### src/rtl/canny_window_sequencer_if.sv
// ---------------------------------------------------------------------------
// canny_window_sequencer_if
// Bundles the pixel stream, the filtered-pixel stream and the Canny core
// register/operation bus used by canny_window_sequencer.
//   s_valid/s_ready/s_data          : raster input pixel stream
//   m_valid/m_ready/m_data          : filtered pixel stream
//   m_row/m_col                     : centre coordinates of the emitted window
//   dAddrRegRow/dAddrRegCol         : core register address
//   bWE/bCE/bOPEnable               : core write / chip / operation enables (active-low)
//   InData/OutData                  : core write / read data
//   OPMode/dReadReg/dWriteReg       : core operation selectors
// Modport master is the sequencer side; modport slave is the environment
// (pixel source, pixel sink and edge core).
// ---------------------------------------------------------------------------
interface canny_window_sequencer_if #(
    parameter int DATA_WIDTH = 8,
    parameter int COORD_W    = 8
) ();
    logic                  s_valid;
    logic                  s_ready;
    logic [DATA_WIDTH-1:0] s_data;
    logic                  m_valid;
    logic                  m_ready;
    logic [DATA_WIDTH-1:0] m_data;
    logic [COORD_W-1:0]    m_row;
    logic [COORD_W-1:0]    m_col;
    logic [2:0]            dAddrRegRow;
    logic [2:0]            dAddrRegCol;
    logic                  bWE;
    logic                  bCE;
    logic [DATA_WIDTH-1:0] InData;
    logic [DATA_WIDTH-1:0] OutData;
    logic [2:0]            OPMode;
    logic                  bOPEnable;
    logic [3:0]            dReadReg;
    logic [3:0]            dWriteReg;

    modport master (
        input  s_valid, s_data, m_ready, OutData,
        output s_ready, m_valid, m_data, m_row, m_col,
               dAddrRegRow, dAddrRegCol, bWE, bCE, InData,
               OPMode, bOPEnable, dReadReg, dWriteReg
    );

    modport slave (
        output s_valid, s_data, m_ready, OutData,
        input  s_ready, m_valid, m_data, m_row, m_col,
               dAddrRegRow, dAddrRegCol, bWE, bCE, InData,
               OPMode, bOPEnable, dReadReg, dWriteReg
    );
endinterface

### src/rtl/canny_window_sequencer.sv
// ---------------------------------------------------------------------------
// canny_window_sequencer
// Streaming front end for the Canny edge core. Builds 5x5 neighbourhoods
// from a raster pixel stream using four line buffers, loads each complete
// window into the core's regX, runs the Gaussian operation, reads the
// smoothed result back and emits it with the window-centre coordinates.
// Ports:
//   clk   : single rising-edge clock
//   rst_b : asynchronous active-low reset
//   bus   : canny_window_sequencer_if.master (pixel in, pixel out, core bus)
// ---------------------------------------------------------------------------
module canny_window_sequencer #(
    parameter int DATA_WIDTH = 8,
    parameter int IMG_W      = 16,
    parameter int IMG_H      = 16,
    parameter int COORD_W    = 8
) (
    input  logic                            clk,
    input  logic                            rst_b,
    canny_window_sequencer_if.master        bus
);
    localparam int COL_AW = (IMG_W > 1) ? $clog2(IMG_W) : 1;

    typedef enum logic [2:0] {
        S_IDLE  = 3'd0,
        S_WRITE = 3'd1,
        S_OP    = 3'd2,
        S_CLR   = 3'd3,
        S_READ  = 3'd4,
        S_CAPT  = 3'd5,
        S_OUT   = 3'd6
    } state_t;

    state_t                state_q, state_d;
    logic [COORD_W-1:0]    row_q, row_d, col_q, col_d;
    logic [2:0]            wr_row_q, wr_row_d, wr_col_q, wr_col_d;
    logic                  s_ready_q, s_ready_d;
    logic                  m_valid_q, m_valid_d;
    logic [DATA_WIDTH-1:0] m_data_q, m_data_d;
    logic [COORD_W-1:0]    m_row_q, m_row_d, m_col_q, m_col_d;
    logic                  bce_q, bce_d, bwe_q, bwe_d, bope_q, bope_d;
    logic [2:0]            addr_row_q, addr_row_d, addr_col_q, addr_col_d;
    logic [DATA_WIDTH-1:0] in_data_q, in_data_d;

    logic [DATA_WIDTH-1:0] lb_q  [4][IMG_W];
    logic [DATA_WIDTH-1:0] win_q [5][5];
    logic [DATA_WIDTH-1:0] win_d [5][5];
    logic [DATA_WIDTH-1:0] new_col_s [5];

    logic                  accept_s;
    logic                  win_done_s;
    logic [COL_AW-1:0]     col_idx_s;

    // s_ready_q is only high in IDLE, so an accept implies the FSM is idle.
    assign accept_s   = bus.s_valid && s_ready_q;
    assign win_done_s = (row_q >= COORD_W'(4)) && (col_q >= COORD_W'(4));
    assign col_idx_s  = col_q[COL_AW-1:0];

    // Raster position counters, wrapping at the end of each frame.
    always_comb begin
        row_d = row_q;
        col_d = col_q;
        if (accept_s) begin
            if (col_q == COORD_W'(IMG_W - 1)) begin
                col_d = COORD_W'(0);
                if (row_q == COORD_W'(IMG_H - 1)) begin
                    row_d = COORD_W'(0);
                end else begin
                    row_d = row_q + COORD_W'(1);
                end
            end else begin
                col_d = col_q + COORD_W'(1);
            end
        end else begin
            row_d = row_q;
            col_d = col_q;
        end
    end

    // Incoming window column (oldest line first) and left-shifted window.
    always_comb begin
        for (int r = 0; r < 4; r++) begin
            new_col_s[r] = lb_q[r][col_idx_s];
        end
        new_col_s[4] = bus.s_data;
        win_d = win_q;
        if (accept_s) begin
            for (int r = 0; r < 5; r++) begin
                for (int c = 0; c < 4; c++) begin
                    win_d[r][c] = win_q[r][c+1];
                end
                win_d[r][4] = new_col_s[r];
            end
        end else begin
            win_d = win_q;
        end
    end

    // Line buffers: each column slot shifts up one line per accept.
    // Contents need no reset; every slot is rewritten before a window uses it.
    always_ff @(posedge clk) begin
        if (accept_s) begin
            lb_q[0][col_idx_s] <= lb_q[1][col_idx_s];
            lb_q[1][col_idx_s] <= lb_q[2][col_idx_s];
            lb_q[2][col_idx_s] <= lb_q[3][col_idx_s];
            lb_q[3][col_idx_s] <= bus.s_data;
        end
    end

    // Next-state logic plus registered-output decode from the next state.
    always_comb begin
        state_d  = state_q;
        wr_row_d = wr_row_q;
        wr_col_d = wr_col_q;
        m_data_d = m_data_q;
        m_row_d  = m_row_q;
        m_col_d  = m_col_q;

        case (state_q)
            S_IDLE: begin
                if (accept_s && win_done_s) begin
                    state_d  = S_WRITE;
                    wr_row_d = 3'd0;
                    wr_col_d = 3'd0;
                    m_row_d  = row_q - COORD_W'(2);
                    m_col_d  = col_q - COORD_W'(2);
                end else begin
                    state_d = S_IDLE;
                end
            end
            S_WRITE: begin
                if ((wr_row_q == 3'd4) && (wr_col_q == 3'd4)) begin
                    state_d  = S_OP;
                    wr_row_d = 3'd0;
                    wr_col_d = 3'd0;
                end else if (wr_col_q == 3'd4) begin
                    wr_col_d = 3'd0;
                    wr_row_d = wr_row_q + 3'd1;
                end else begin
                    wr_col_d = wr_col_q + 3'd1;
                end
            end
            S_OP: begin
                // wr_col doubles as the two-cycle operation counter.
                if (wr_col_q == 3'd1) begin
                    state_d  = S_CLR;
                    wr_col_d = 3'd0;
                end else begin
                    wr_col_d = wr_col_q + 3'd1;
                end
            end
            S_CLR:  state_d = S_READ;
            S_READ: state_d = S_CAPT;
            S_CAPT: begin
                state_d  = S_OUT;
                m_data_d = bus.OutData;
            end
            S_OUT: begin
                if (bus.m_ready) begin
                    state_d = S_IDLE;
                end else begin
                    state_d = S_OUT;
                end
            end
            default: state_d = S_IDLE;
        endcase

        bce_d      = 1'b1;
        bwe_d      = 1'b1;
        bope_d     = 1'b1;
        addr_row_d = 3'd0;
        addr_col_d = 3'd0;
        in_data_d  = {DATA_WIDTH{1'b0}};
        case (state_d)
            S_WRITE: begin
                bce_d      = 1'b0;
                bwe_d      = 1'b0;
                addr_row_d = wr_row_d;
                addr_col_d = wr_col_d;
                in_data_d  = win_d[wr_row_d][wr_col_d];
            end
            S_OP:    bope_d = 1'b0;
            S_READ:  bce_d  = 1'b0;
            default: bce_d  = 1'b1;
        endcase
        s_ready_d = (state_d == S_IDLE);
        m_valid_d = (state_d == S_OUT);
    end

    // Control, counter and output registers.
    always_ff @(posedge clk or negedge rst_b) begin
        if (!rst_b) begin
            state_q    <= S_IDLE;
            row_q      <= COORD_W'(0);
            col_q      <= COORD_W'(0);
            wr_row_q   <= 3'd0;
            wr_col_q   <= 3'd0;
            s_ready_q  <= 1'b0;
            m_valid_q  <= 1'b0;
            m_data_q   <= {DATA_WIDTH{1'b0}};
            m_row_q    <= COORD_W'(0);
            m_col_q    <= COORD_W'(0);
            bce_q      <= 1'b1;
            bwe_q      <= 1'b1;
            bope_q     <= 1'b1;
            addr_row_q <= 3'd0;
            addr_col_q <= 3'd0;
            in_data_q  <= {DATA_WIDTH{1'b0}};
        end else begin
            state_q    <= state_d;
            row_q      <= row_d;
            col_q      <= col_d;
            wr_row_q   <= wr_row_d;
            wr_col_q   <= wr_col_d;
            s_ready_q  <= s_ready_d;
            m_valid_q  <= m_valid_d;
            m_data_q   <= m_data_d;
            m_row_q    <= m_row_d;
            m_col_q    <= m_col_d;
            bce_q      <= bce_d;
            bwe_q      <= bwe_d;
            bope_q     <= bope_d;
            addr_row_q <= addr_row_d;
            addr_col_q <= addr_col_d;
            in_data_q  <= in_data_d;
        end
    end

    // 5x5 window register.
    always_ff @(posedge clk or negedge rst_b) begin
        if (!rst_b) begin
            for (int r = 0; r < 5; r++) begin
                for (int c = 0; c < 5; c++) begin
                    win_q[r][c] <= {DATA_WIDTH{1'b0}};
                end
            end
        end else begin
            win_q <= win_d;
        end
    end

    assign bus.s_ready     = s_ready_q;
    assign bus.m_valid     = m_valid_q;
    assign bus.m_data      = m_data_q;
    assign bus.m_row       = m_row_q;
    assign bus.m_col       = m_col_q;
    assign bus.bCE         = bce_q;
    assign bus.bWE         = bwe_q;
    assign bus.bOPEnable   = bope_q;
    assign bus.dAddrRegRow = addr_row_q;
    assign bus.dAddrRegCol = addr_col_q;
    assign bus.InData      = in_data_q;
    assign bus.OPMode      = 3'd0;
    assign bus.dReadReg    = 4'd0;
    assign bus.dWriteReg   = 4'd0;
endmodule

### src/flat_wrapper.sv
// flat-port wrapper written by rule: the top's interface ports become plain ports
module canny_window_sequencer_flat 
#(
    parameter int DATA_WIDTH = 8,
    parameter int IMG_W      = 16,
    parameter int IMG_H      = 16,
    parameter int COORD_W    = 8
)
  (clk, rst_b, bus_s_valid, bus_s_data, bus_m_ready, bus_OutData, bus_s_ready, bus_m_valid, bus_m_data, bus_m_row, bus_m_col, bus_dAddrRegRow, bus_dAddrRegCol, bus_bWE, bus_bCE, bus_InData, bus_OPMode, bus_bOPEnable, bus_dReadReg, bus_dWriteReg);
  canny_window_sequencer_if #(.DATA_WIDTH(DATA_WIDTH), .COORD_W(COORD_W)) bus_i ();
  input  logic clk;
  input  logic rst_b;
  input wire logic [$bits(bus_i.s_valid)-1:0] bus_s_valid;
  input wire logic [$bits(bus_i.s_data)-1:0] bus_s_data;
  input wire logic [$bits(bus_i.m_ready)-1:0] bus_m_ready;
  input wire logic [$bits(bus_i.OutData)-1:0] bus_OutData;
  output wire logic [$bits(bus_i.s_ready)-1:0] bus_s_ready;
  output wire logic [$bits(bus_i.m_valid)-1:0] bus_m_valid;
  output wire logic [$bits(bus_i.m_data)-1:0] bus_m_data;
  output wire logic [$bits(bus_i.m_row)-1:0] bus_m_row;
  output wire logic [$bits(bus_i.m_col)-1:0] bus_m_col;
  output wire logic [$bits(bus_i.dAddrRegRow)-1:0] bus_dAddrRegRow;
  output wire logic [$bits(bus_i.dAddrRegCol)-1:0] bus_dAddrRegCol;
  output wire logic [$bits(bus_i.bWE)-1:0] bus_bWE;
  output wire logic [$bits(bus_i.bCE)-1:0] bus_bCE;
  output wire logic [$bits(bus_i.InData)-1:0] bus_InData;
  output wire logic [$bits(bus_i.OPMode)-1:0] bus_OPMode;
  output wire logic [$bits(bus_i.bOPEnable)-1:0] bus_bOPEnable;
  output wire logic [$bits(bus_i.dReadReg)-1:0] bus_dReadReg;
  output wire logic [$bits(bus_i.dWriteReg)-1:0] bus_dWriteReg;
  assign bus_i.s_valid = bus_s_valid;
  assign bus_i.s_data = bus_s_data;
  assign bus_i.m_ready = bus_m_ready;
  assign bus_i.OutData = bus_OutData;
  assign bus_s_ready = bus_i.s_ready;
  assign bus_m_valid = bus_i.m_valid;
  assign bus_m_data = bus_i.m_data;
  assign bus_m_row = bus_i.m_row;
  assign bus_m_col = bus_i.m_col;
  assign bus_dAddrRegRow = bus_i.dAddrRegRow;
  assign bus_dAddrRegCol = bus_i.dAddrRegCol;
  assign bus_bWE = bus_i.bWE;
  assign bus_bCE = bus_i.bCE;
  assign bus_InData = bus_i.InData;
  assign bus_OPMode = bus_i.OPMode;
  assign bus_bOPEnable = bus_i.bOPEnable;
  assign bus_dReadReg = bus_i.dReadReg;
  assign bus_dWriteReg = bus_i.dWriteReg;
  canny_window_sequencer #(.DATA_WIDTH(DATA_WIDTH), .IMG_W(IMG_W), .IMG_H(IMG_H), .COORD_W(COORD_W)) u_core (.clk(clk), .rst_b(rst_b), .bus(bus_i));
endmodule
### config.mk
export PLATFORM = ihp-sg13g2
export DESIGN_NAME = canny_window_sequencer_flat
export DESIGN_NICKNAME = d
export VERILOG_FILES = /design/src/rtl/canny_window_sequencer_if.sv /design/src/rtl/canny_window_sequencer.sv /design/src/flat_wrapper.sv
export SDC_FILE = /design/constraint.sdc
export NUM_CORES = 1
export LEC_CHECK = 0
export BUFFER_PORTS_ARGS = -buffer_cell sg13g2_buf_2
export CAP_MARGIN = 20
export CORE_MARGIN = 25
export CORE_UTILIZATION = 50
export CTS_CLUSTER_SIZE = 8
export DETAILED_ROUTE_END_ITERATION = 10
export HOLD_SLACK_MARGIN = 0.06
export PLACE_DENSITY = 0.78
export SYNTH_ARGS = -nofsm -noshare
export SYNTH_HDL_FRONTEND = slang
export SYNTH_SLANG_ARGS = --single-unit
### constraint.sdc
create_clock -name clk -period 3.75 [get_ports clk]
set_input_delay 0.375 -clock clk [delete_from_list [all_inputs] [get_ports clk]]
set_output_delay 0.375 -clock clk [all_outputs]
set_load 0.03 [all_outputs]
* Word level (Yosys, flattened, before mapping)
Memory sizes are Yosys's and may differ from the RTL's.
Index checks and enable logic that the tools add are counted.
** Word-level totals
- RAM bits :: 512
- Output and inout bits :: 54
- Register bits :: 268
- Input bits :: 20
- Memories :: 1
** Memory list
- u_core.lb_q :: words 4, bits a word 128, read ports 4, clocked after memory_dff 0, write ports 4, RTL line canny_window_sequencer.sv:45 : logic [DATA_WIDTH-1:0] lb_q [4][IMG_W];
** Operators by class
- Eq/ne operators :: 15
- Bitwise operators :: 3
- $add $sub $neg :: 6
- Order comparisons :: 6
- Reduce and logical (&&, ||, !) cells :: 10
- Multiplexer cells :: 45
** Operators with widths (count)
- $mux W200 :: 1
- $bmux W8 S4 :: 4
- $mux W128 :: 1
- $bmux W40 S3 :: 1
- $mux W8 :: 14
- $mux W40 :: 2
- $mux W3 :: 12
- $demux W8 S4 :: 1
- $bmux W8 S3 :: 1
- $eq A3 B3 Y1 const B :: 7
- $pmux W3 S7 :: 1
- $add A8 B1 Y8 const B :: 2
- $eq A8 B4 Y1 const B :: 2
- $ge A8 B3 Y1 const B :: 2
- $sub A8 B2 Y8 const B :: 2
- $eq A3 B1 Y1 const B :: 3
- $eq A3 B2 Y1 const B :: 3
- $pmux W3 S3 :: 1
- $ge A4 B4 Y1 const B :: 2
- $not A3 Y4 :: 2
- $add A3 B1 Y3 const B :: 2
- $logic_not A3 Y1 :: 2
- $pmux W3 S2 :: 1
- $ge A5 B5 Y1 const B :: 1
- other kinds (6) :: 15

* Depth between registers and ports, before layout
Gate-level depths: netlist of the first run.
- Depth after elaboration :: 13
- Mapped depth :: 15
- Depth with buffers taken out :: 10

* Worst setup path before layout of the first run
OpenSTA, ideal clock, no wires.
- Kind :: input to register
- Start :: in bus_s_valid
- End :: reg u_core.in_data_q[3], in the netlist u_core.bus.InData[3]
- Setup slack :: 2.030 ns
- Stages :: 9
- Data arrival time :: 1.599 ns
- Data required time :: 3.629 ns
- Path buffers :: 4
- Library setup time :: 0.121 ns
- Cells stage by stage :: and2_1 -> buf_2 -> buf_2 -> buf_2 -> buf_1 -> mux2_1 -> a221oi_1 -> a21oi_1 -> or3_1
** RTL lines
- start, declared :: RTL line flat_wrapper.sv:13 : input wire logic [$bits(bus_i.s_valid)-1:0] bus_s_valid;
- end signal, assigned :: RTL line canny_window_sequencer.sv:208 : in_data_q <= {DATA_WIDTH{1'b0}};
- end signal, assigned :: RTL line canny_window_sequencer.sv:225 : in_data_q <= in_data_d;
- end, declared :: RTL line canny_window_sequencer.sv:43 : logic [DATA_WIDTH-1:0] in_data_q, in_data_d;

==> impl_metrics.toml, run 1 <==
[worst_setup_path]
crit_fanout = 8
rr_worst_depth = 9
end_kind = "register"
critPathArrivalTime_ns = 3.10
worstPathRequired_ns = 3.98
worstSetupPathType = "reg -> reg"
cp-start-kind = "register"

[cts]
numClockSinks = 780
insertion_delay_ns = 0.35
clkTransAtPathRegs_ns = 0.03
clock_path_buffers = 3
root_buffer = "buf_16"
cts_made_buffers = 115
cts_hold_buf = 0
cts_tree = "done"
htree_levels = 4
cts_setup_buffers = 0
cts-resized-gates = 0

[floorplanning]
dieArea_um2 = 171000
die_w_um = 414
rows = 95
initial_core_util = 0.507
core_um2 = 130000
die_y_um = 414
ios = 74
nWellTaps = 0

[timing]
rsz0062_at_grt = "false"
fin_crit_ns = 2.87
fin_setup_tns_ns = 0
whs_ns = 0.217
tightestPinTransition_ns = 0.671
maxSlewHeadroom = 0.733
final-hold-violation-count = 0
skew_ns = 0.00938
setup_viol = 0
fmax_mhz = 348
drv_fanout = 1
post-route-period-util = 0.766
slew_violations = 0

[place]
place_area_um2 = 69800
port_buffers = 62
dp.final_hpwl_um = 94000
gp_congestion = 0.515

[logic_synthesis]
ys_ff_latch = 780
synth_area_per_cell_um2 = 23.3
ys_types = 42
netlist_area_um2 = 66100
syn_inst = 2841
ys_seq_area_frac = 0.578
yosys_warnings = 1

[grt]
grt-ovfl-total = 0
track_usage = 0.0940
grt_pass1_wl_um = 188000
grt_max_degree = 17
grt_pass1_vias = 24996
antenna_found_initial = 0

[cells_and_area]
area_growth_pct = 14.5
nFillCells = 6192
final_common_cell = "dfrbpq_1"
seqCellArea_um2 = 38200
layout-drive-gt1-share = 0.0638
multiInputGateArea_um2 = 24400
mostFrequentLayoutCells = "dfrbpq_1, mux2_1, tiehi"
design_area_um2 = 75700
fin_nets = 3595
diodes = 0

[worst_hold_path]
holdPathStages = 2
hold_path_class = "in -> reg"

[detailed_routing]
first_pass_iters = 5
routed_via_density = 6.66
ant_nets = 0
drc_errors = 0
wire_per_inst_um = 35.1
totalWireLength_um = 126000
drt_iter0_drc = 1462
dr_wl_metal3_um = 56500
wirelength_metal2_um = 64600
wl_metal4_um = 4850
vias = 23895

[status]
violations = "fanout limit"
status = "complete, but fails checks"

[flow_run]
drv_cap = 0

[power_and_ir_drop]
power_mw = 31.2
ir_drop_v = 0.00980
power-per-cell-area_nw_per_um2 = 412
leakage_nw = 3960
final cells by class:
cell class                 instances  area share
multi-input combinational       1702       0.322
inverter                          35     0.00295
clock inverter                     1    0.000144
tie                              523      0.0502
sequential                       780       0.505
clock buffer                     129      0.0773
timing repair buffer             418      0.0420
worst max-delay path, cell delays in order, from the launching register on:
cell,delay (ns)
dfrbpq_1,0.24
buf_1,0.29
buf_1,0.37
inv_1,0.32
buf_1,0.28
o21ai_1,0.54
a21oi_1,0.20
a221oi_1,0.17
a21oi_1,0.14
or4_1,0.18
cells in the mapped netlist (all sizes together):
cell	number	area [um^2]
dfrbpq	780	38200
mux2	520	9430
buf	322	3240
o21ai	279	2530
nand2	276	2020
mux4	139	5300
a21oi	68	622
nor2	60	457
nor3	50	461
nand2b	39	354
a22oi	38	412
inv	35	223
a221oi	32	464
nand3	29	263
and2	26	236
nor2b	24	221
or4	23	334
xnor2	23	334
a21o	15	191
nand4	13	142
or3	11	140
or2	9	81.6
nor4	7	109
and3	6	76.2
nand3b	6	76.2
xor2	5	72.6
and4	4	58.1
tiehi	1	7.26
tielo	1	7.26
through the flow:
step                      std cells   util  worst slack, ns
after floorplan                3362      -             2.03
after global placement         3458  0.536            0.923
after detailed placement       3458  0.536            0.925
after CTS                      3588  0.581            0.898
after global routing           3588  0.581            0.685
final                          3588  0.581            0.878
report_power, final:
group	internal, mW	total [mW]	switching (mW)
registers	14.5	15.3	0.818
logic	4.10	8.40	4.30
clock network	4.99	7.50	2.51
final timing paths:
check / from / endpoint / slack (ns)
max: u_core.col_q[3] / u_core.bus.InData[1] / 0.88
min: bus_OutData[3] / u_core.bus.m_data[3] / 0.22
max reg2reg: u_core.col_q[3] / u_core.bus.InData[1] / 0.88
min reg2reg: u_core.bus.m_row[6] / u_core.bus.m_row[6] / 0.28
max in group asynchronous: rst_b / u_core.win_q[114] / 2.28
min in group asynchronous: rst_b / u_core.win_q[112] / 0.23
cell families after synthesis:
logic type / Yosys count / synth area share
multiplexers: 659 / 0.223
buffers and inverters: 357 / 0.0524
AND/OR/NAND/NOR: 583 / 0.0761
flip-flops: 780 / 0.578
AO/OA/AOI/OAI: 432 / 0.0639
other: 2 / 0.000220
XOR/XNOR: 28 / 0.00615
registers in the layout, indices dropped and copies added, names as in the netlist:
| signal | cells |
|---|---|
| u_core.bus.InData | 8 |
| u_core.bus.bCE | 1 |
| u_core.bus.bOPEnable | 1 |
| u_core.bus.bWE | 1 |
| u_core.bus.dAddrRegCol | 3 |
| u_core.bus.dAddrRegRow | 3 |
| u_core.bus.m_col | 8 |
| u_core.bus.m_data | 8 |
| u_core.bus.m_row | 8 |
| u_core.bus.m_valid | 1 |
| u_core.bus.s_ready | 1 |
| u_core.col_q | 8 |
| u_core.lb_q | 512 |
| u_core.row_q | 8 |
| u_core.state_q | 3 |
| u_core.win_q | 200 |
| u_core.wr_col_q | 3 |
| u_core.wr_row_q | 3 |
routing by layer:
layer	part of all wire	vias up	GRT usage
Metal4	0.039	0	0.00264
Metal2	0.51	11430	0.228
Metal3	0.45	635	0.153
Metal1	-	11830	-
Metal5	0	-	0
Note: power is estimated with default switching activity, not from simulation.
==> inputs of run 2 (changes only) <==
--- a/config.mk
+++ b/config.mk
@@ -5,6 +5,7 @@
 export SDC_FILE = /design/constraint.sdc
 export NUM_CORES = 1
 export LEC_CHECK = 0
+export ABC_AREA = 1
 export BUFFER_PORTS_ARGS = -buffer_cell sg13g2_buf_2
 export CAP_MARGIN = 20
 export CORE_MARGIN = 25
@@ -12,7 +13,7 @@
 export CTS_CLUSTER_SIZE = 8
 export DETAILED_ROUTE_END_ITERATION = 10
 export HOLD_SLACK_MARGIN = 0.06
-export PLACE_DENSITY = 0.78
+export PLACE_DENSITY = 0.81
 export SYNTH_ARGS = -nofsm -noshare
 export SYNTH_HDL_FRONTEND = slang
 export SYNTH_SLANG_ARGS = --single-unit
==> constraint.sdc (replaced) <==
create_clock -name clk -period 2.4 [get_ports clk]
set_input_delay 0.24 -clock clk [delete_from_list [all_inputs] [get_ports clk]]
set_output_delay 0.24 -clock clk [all_outputs]
set_load 0.03 [all_outputs]
==> run 2 against run 1 <==
Compared with the run above:
- the flow still finishes with violations (fanout limit)
- critical path depth grew 1
- largest power group unchanged
- clock-buffer cell count is the same
- global-route usage grew 0.45 points
- critical path type unchanged
- final cell count grew 19%
- sequential share of layout area is 0.42 points lower
- hold slack got worse by 0.074 ns
==> impl_metrics.toml, run 2 <==
[cells_and_area]
final_common_cell = "dfrbpq_1"
diodes = 0
nFillCells = 6230
reg.largest.list = "u_core.lb_q x512, u_core.win_q x200"
largest_reg_flops = 512
utilization = 0.589
stdcell_count = 4282
fin_nets = 4289
area_growth_pct = 16.7
layout-drive-gt1-share = 0.0820
regMostFlops = "u_core.lb_q"
mostFrequentLayoutCells = "dfrbpq_1, tiehi, mux2_1"
design_area_um2 = 76300

[cts]
htree_levels = 4
insertion_delay_ns = 0.35
clock_path_buffers = 3
numClockSinks = 780
cts_tree = "done"
cts_made_buffers = 115
root_buffer = "buf_16"
clkTransAtPathRegs_ns = 0.02

[detailed_routing]
totalWireLength_um = 131000
vias = 27274
first_pass_iters = 5
wire_per_inst_um = 30.7
ant_nets = 0
drt_iter0_drc = 1674
drc_errors = 0
routed_via_density = 6.37

[power_and_ir_drop]
power_mw = 49.1
leakage_nw = 3880
power-per-cell-area_nw_per_um2 = 644
ir_drop_v = 0.0143

[logic_synthesis]
netlist_area_um2 = 65400
yosys.area.top_type = "dfrbpq_1"
synth_common_cells = "dfrbpq_1, mux2_1, nand2_1, a22oi_1, inv_1"
ys_types = 37
syn_inst = 3370
ys.flop_type = "dfrbpq_1"
synth_area_leaders = "dfrbpq_1, mux2_1, a22oi_1"
ys_ff_latch = 780
synth_area_per_cell_um2 = 19.4
yosys_warnings = 1
ys_seq_area_frac = 0.585
yosysMostFrequentCell = "dfrbpq_1"
synth_top_area_frac = 0.585

[place]
dp.final_hpwl_um = 96800
gp_congestion = 0.499
place_area_um2 = 70200
port_buffers = 62
post-place-ws_ns = 0.145
place_inst = 4138

[status]
violations = "fanout limit"
status = "complete, but fails checks"

[floorplanning]
initial_core_util = 0.504
ios = 74
core_um2 = 130000
nWellTaps = 0
rows = 95
die_y_um = 412
die_w_um = 412
dieArea_um2 = 169000

[worst_setup_path]
worstPathRequired_ns = 2.62
end_kind = "register"
r2r_slack_ns = 0.17
cp_num_cells = 10
worstSetupPathType = "reg -> reg"
critPathTopFamily = "buffers and inverters"
critPathArrivalTime_ns = 2.44
cp.buffers_inverters = 6
crit_fanout = 8
cp-start-kind = "register"
path_cells = "inv_1 > nor2_1 > inv_1 > buf_1 > buf_1 > nor2_1 > buf_2 > buf_1 > nor2_1 > a21oi_1"
rr_worst_depth = 10
cpMaxStageDelayCell = "nor2_1"
slowest_delay_ns = 0.36

[timing]
fmax_mhz = 449
whs_ns = 0.143
post-route-period-util = 0.928
rsz0062_at_grt = "false"
fin_setup_tns_ns = 0
skew_ns = 0.0136
final-hold-violation-count = 0
drv_fanout = 1
fin_crit_ns = 2.23
slew_violations = 0
tightestPinTransition_ns = 0.474
setup_ws_ns = 0.173
setup_viol = 0
maxSlewHeadroom = 0.811

[grt]
grt_max_degree = 17
grt_pass1_wl_um = 199000
antenna_found_initial = 1
grt_pass1_vias = 27383
grt-ovfl-total = 0
track_usage = 0.0985

[worst_hold_path]
holdPathStages = 4
hold_path_class = "in -> reg"

[flow_run]
drv_cap = 0
run 2: cell count changes in the layout (fill, tap and decap cells not counted), sizes merged, moves of 54 or more:
cell   change
a21oi    +153
a22oi    +251
buf      +143
inv      +231
mux2      -91
mux4     -139
nand2    +148
nand3     +96
nor2     +127
o21ai     -54
run 2: routing by layer:
layer   wire length [um]  GRT usage  up-vias
Metal1                 -          -    13412
Metal2             67000      0.242    12806
Metal3             56800      0.155     1042
Metal4              7440    0.00563       14
Metal5               109          0        -
run 2: final timing paths:
| check | startpoint | to |
|---|---|---|
| hold reg to reg | u_core.lb_q[3][106] | u_core.lb_q[3][106] |
| max in group asynchronous | rst_b | u_core.win_q[57] |
| setup / recovery | u_core.col_q[3] | u_core.lb_q[3][55] |
| hold / removal | bus_m_ready | u_core.bus.m_valid |
| setup reg to reg | u_core.col_q[3] | u_core.lb_q[3][55] |
| min in group asynchronous | rst_b | u_core.win_q[151] |
run 2: what timing repair did:
item / CTS / global route
gates resized for setup: 0 / 4
setup buffers: 0 / 6
hold buffers: 8 / 0
endpoints found under the hold margin: 8 / 0
endpoints found under the setup margin: 0 / 4
run 2: final cells by class:
class,count,area (um^2),area share
clock buffers,129,5850,0.0767
clock inverters,1,10.9,0.000143
inverters,266,1540,0.0202
multi-input cells,2014,22000,0.289
flip-flops and latches,780,38200,0.501
tie cells,523,3800,0.0498
repair buffers,569,4840,0.0635
run 2: report_power, final:
part	internal, mW	total [mW]	switching [mW]
clock	7.79	11.7	3.88
sequential	23.5	24.9	1.37
combinational	4.46	12.5	8.08
total	35.8	49.1	13.3
run 2: cells by family after synthesis:
logic type | share of synthesized area
buffers and inverters | 0.0781
xor gates and xnor gates | 0.00444
and+or+nand+nor | 0.0970
other | 0.000222
muxes | 0.119
DFF | 0.585
AOI/OAI and AO/OA | 0.117
run 2: tightest hold or removal path, stage by stage:
cell and delay [ns]:
buf_2 0.05, nor2_1 0.04, nand3_1 0.05, nand2_1 0.07
==> inputs of run 3 (changes only) <==
==> constraint.sdc (replaced) <==
create_clock -name clk -period 2.4 [get_ports clk]
set_input_delay 0.36 -clock clk [delete_from_list [all_inputs] [get_ports clk]]
set_output_delay 0.36 -clock clk [all_outputs]
set_load 0.03 [all_outputs]
==> run 3 against run 2 <==
Compared with the run above:
- the run still ends with fanout limit unresolved
- register-to-register slack better by 0.03 ns
- sequential share of layout area hardly changed
- worst setup slack better by 0.028 ns
- via count is 1.0% lower
- combinational power hardly changed
- largest cell class unchanged
==> impl_metrics.toml, run 3 (same netlist as run 2, synthesis figures left out) <==
[floorplanning]
initial_core_util = 0.504
core_um2 = 130000
nWellTaps = 0
dieArea_um2 = 169000
rows = 95
ios = 74
die_y_um = 412
die_w_um = 412

[status]
violations = "fanout limit"
status = "complete, but fails checks"

[detailed_routing]
totalWireLength_um = 131000
drt_iter0_drc = 1789
drc_errors = 0
wl_metal4_um = 6970
wire_per_inst_um = 30.7
vias = 26991
wirelength_metal2_um = 66700
dr_wl_metal3_um = 57600
routed_via_density = 6.31
first_pass_iters = 7
ant_nets = 0

[grt]
grt_max_degree = 17
grt_pass1_wl_um = 199000
grt-ovfl-total = 0
grt_pass1_vias = 27437
track_usage = 0.0982
antenna_found_initial = 0

[place]
place_inst = 4143
post-place-ws_ns = 0.159
gp_congestion = 0.493
port_buffers = 62
place_area_um2 = 70400
dp.final_hpwl_um = 97700

[timing]
slew_violations = 0
fin_crit_ns = 2.20
skew_ns = 0.0118
post-route-period-util = 0.916
rsz0062_at_grt = "false"
setup_ws_ns = 0.201
fmax_mhz = 455
setup_viol = 0
tightestPinTransition_ns = 0.433
fin_setup_tns_ns = 0
final-hold-violation-count = 0
maxSlewHeadroom = 0.828
drv_fanout = 1

[cts]
cts_hold_buf = 0
htree_levels = 4
clkTransAtPathRegs_ns = 0.02
numClockSinks = 780
clock_path_buffers = 3
cts_made_buffers = 115
cts_tree = "done"
root_buffer = "buf_16"
insertion_delay_ns = 0.36

[worst_setup_path]
crit_fanout = 8
worstSetupPathType = "reg -> reg"
critPathArrivalTime_ns = 2.43
path_cells = "inv_2 > nand3_1 > and2_1 > inv_2 > nand3_1 > nand2_2 > buf_1 > buf_1 > buf_1 > a21oi_1 > o21ai_1 > nand3_1 > nand3_1 > nand3_1 > nand2_1 > a21oi_1"
worstPathRequired_ns = 2.63
cpMaxStageDelayCell = "dfrbpq_1"
r2r_slack_ns = 0.20
rr_worst_depth = 16
cpMostUsedCell = "nand3_1"
slowest_delay_ns = 0.23
end_kind = "register"
cp-start-kind = "register"

[power_and_ir_drop]
clockPowerShare = 0.237
p_seq_frac = 0.507
power-per-cell-area_nw_per_um2 = 645
ir_drop_v = 0.0120
leakage_nw = 3890
p_sw_mw = 13.4
combPwrFrac = 0.256
p_int_mw = 35.8
switching_share = 0.272

[cells_and_area]
area_growth_pct = 16.7
largest_reg_flops = 512
final_common_cell = "dfrbpq_1"
design_area_um2 = 76300
regMostFlops = "u_core.lb_q"
layout-drive-gt1-share = 0.0830
fin_nets = 4282
mostFrequentLayoutCells = "dfrbpq_1, tiehi, mux2_1"
utilization = 0.588
stdcell_count = 4275
reg.largest.list = "u_core.lb_q x512, u_core.win_q x200"
nFillCells = 6249
diodes = 0

[worst_hold_path]
holdPathStages = 2
hold_path_class = "in -> reg"

[flow_run]
drv_cap = 0
-- run 3: cell count changes in the layout (fill, tap and decap cells not counted), sizes merged --
cell	delta
dlygate4sd3	-8
buf	+1
-- run 3: what timing repair did --
| action | 4_1_cts | 5_1_grt |
|---|---|---|
| setup buffers | 0 | 2 |
| gates resized for setup | 0 | 1 |
| setup endpoints to repair | 0 | 5 |
-- run 3: worst max-delay path, delay by kind of cell (launching register included) --
family,cells,cell delay [ns]
AND/OR/NAND/NOR,8,0.88
buffers and inverters,5,0.72
flip-flops,1,0.23
AO/OA/AOI/OAI,3,0.23
-- run 3: through the flow --
step                power, mW  hold WS (ns)
floorplan                33.7         0.268
global placement         36.8         0.277
detailed placement       37.2         0.281
CTS                      49.0         0.126
global route             51.2         0.117
finish                   49.2         0.197
-- run 3: layout make-up --
class,count,area [um^2],area share
Clock inverter,1,10.9,0.000143
Tie cell,523,3800,0.0498
Multi-Input combinational cell,2014,22000,0.289
Clock buffer,129,5850,0.0767
Timing Repair Buffer,562,4810,0.0631
Inverter,266,1540,0.0202
Sequential cell,780,38200,0.501
-- run 3: final timing paths --
| check | to | from |
|---|---|---|
| min in group asynchronous | u_core.bus.bOPEnable | rst_b |
| setup reg to reg | u_core.bus.InData[1] | u_core.wr_col_q[0] |
| max in group asynchronous | u_core.win_q[198] | rst_b |
| hold reg to reg | u_core.lb_q[3][90] | u_core.lb_q[3][90] |
| hold / removal | u_core.bus.m_data[5] | bus_OutData[5] |
| setup / recovery | u_core.bus.InData[1] | u_core.wr_col_q[0] |
-- run 3: layer usage --
metal   share of wire  up-vias  global-route usage
Metal3           0.44      997               0.156
Metal5       0.000046        -                   0
Metal1              -    13420                   -
Metal2           0.51    12570               0.241
Metal4          0.053        4             0.00443
-- run 3: power by group through the flow --
stage,clock network [mW],registers (mW),logic [mW]
finish,11.7,25.0,12.6
global route,12.1,25.2,13.8
global placement,0,24.9,11.9
detailed placement,0,25.1,12.2
floorplan,0,24.7,8.97
CTS,11.7,24.9,12.4
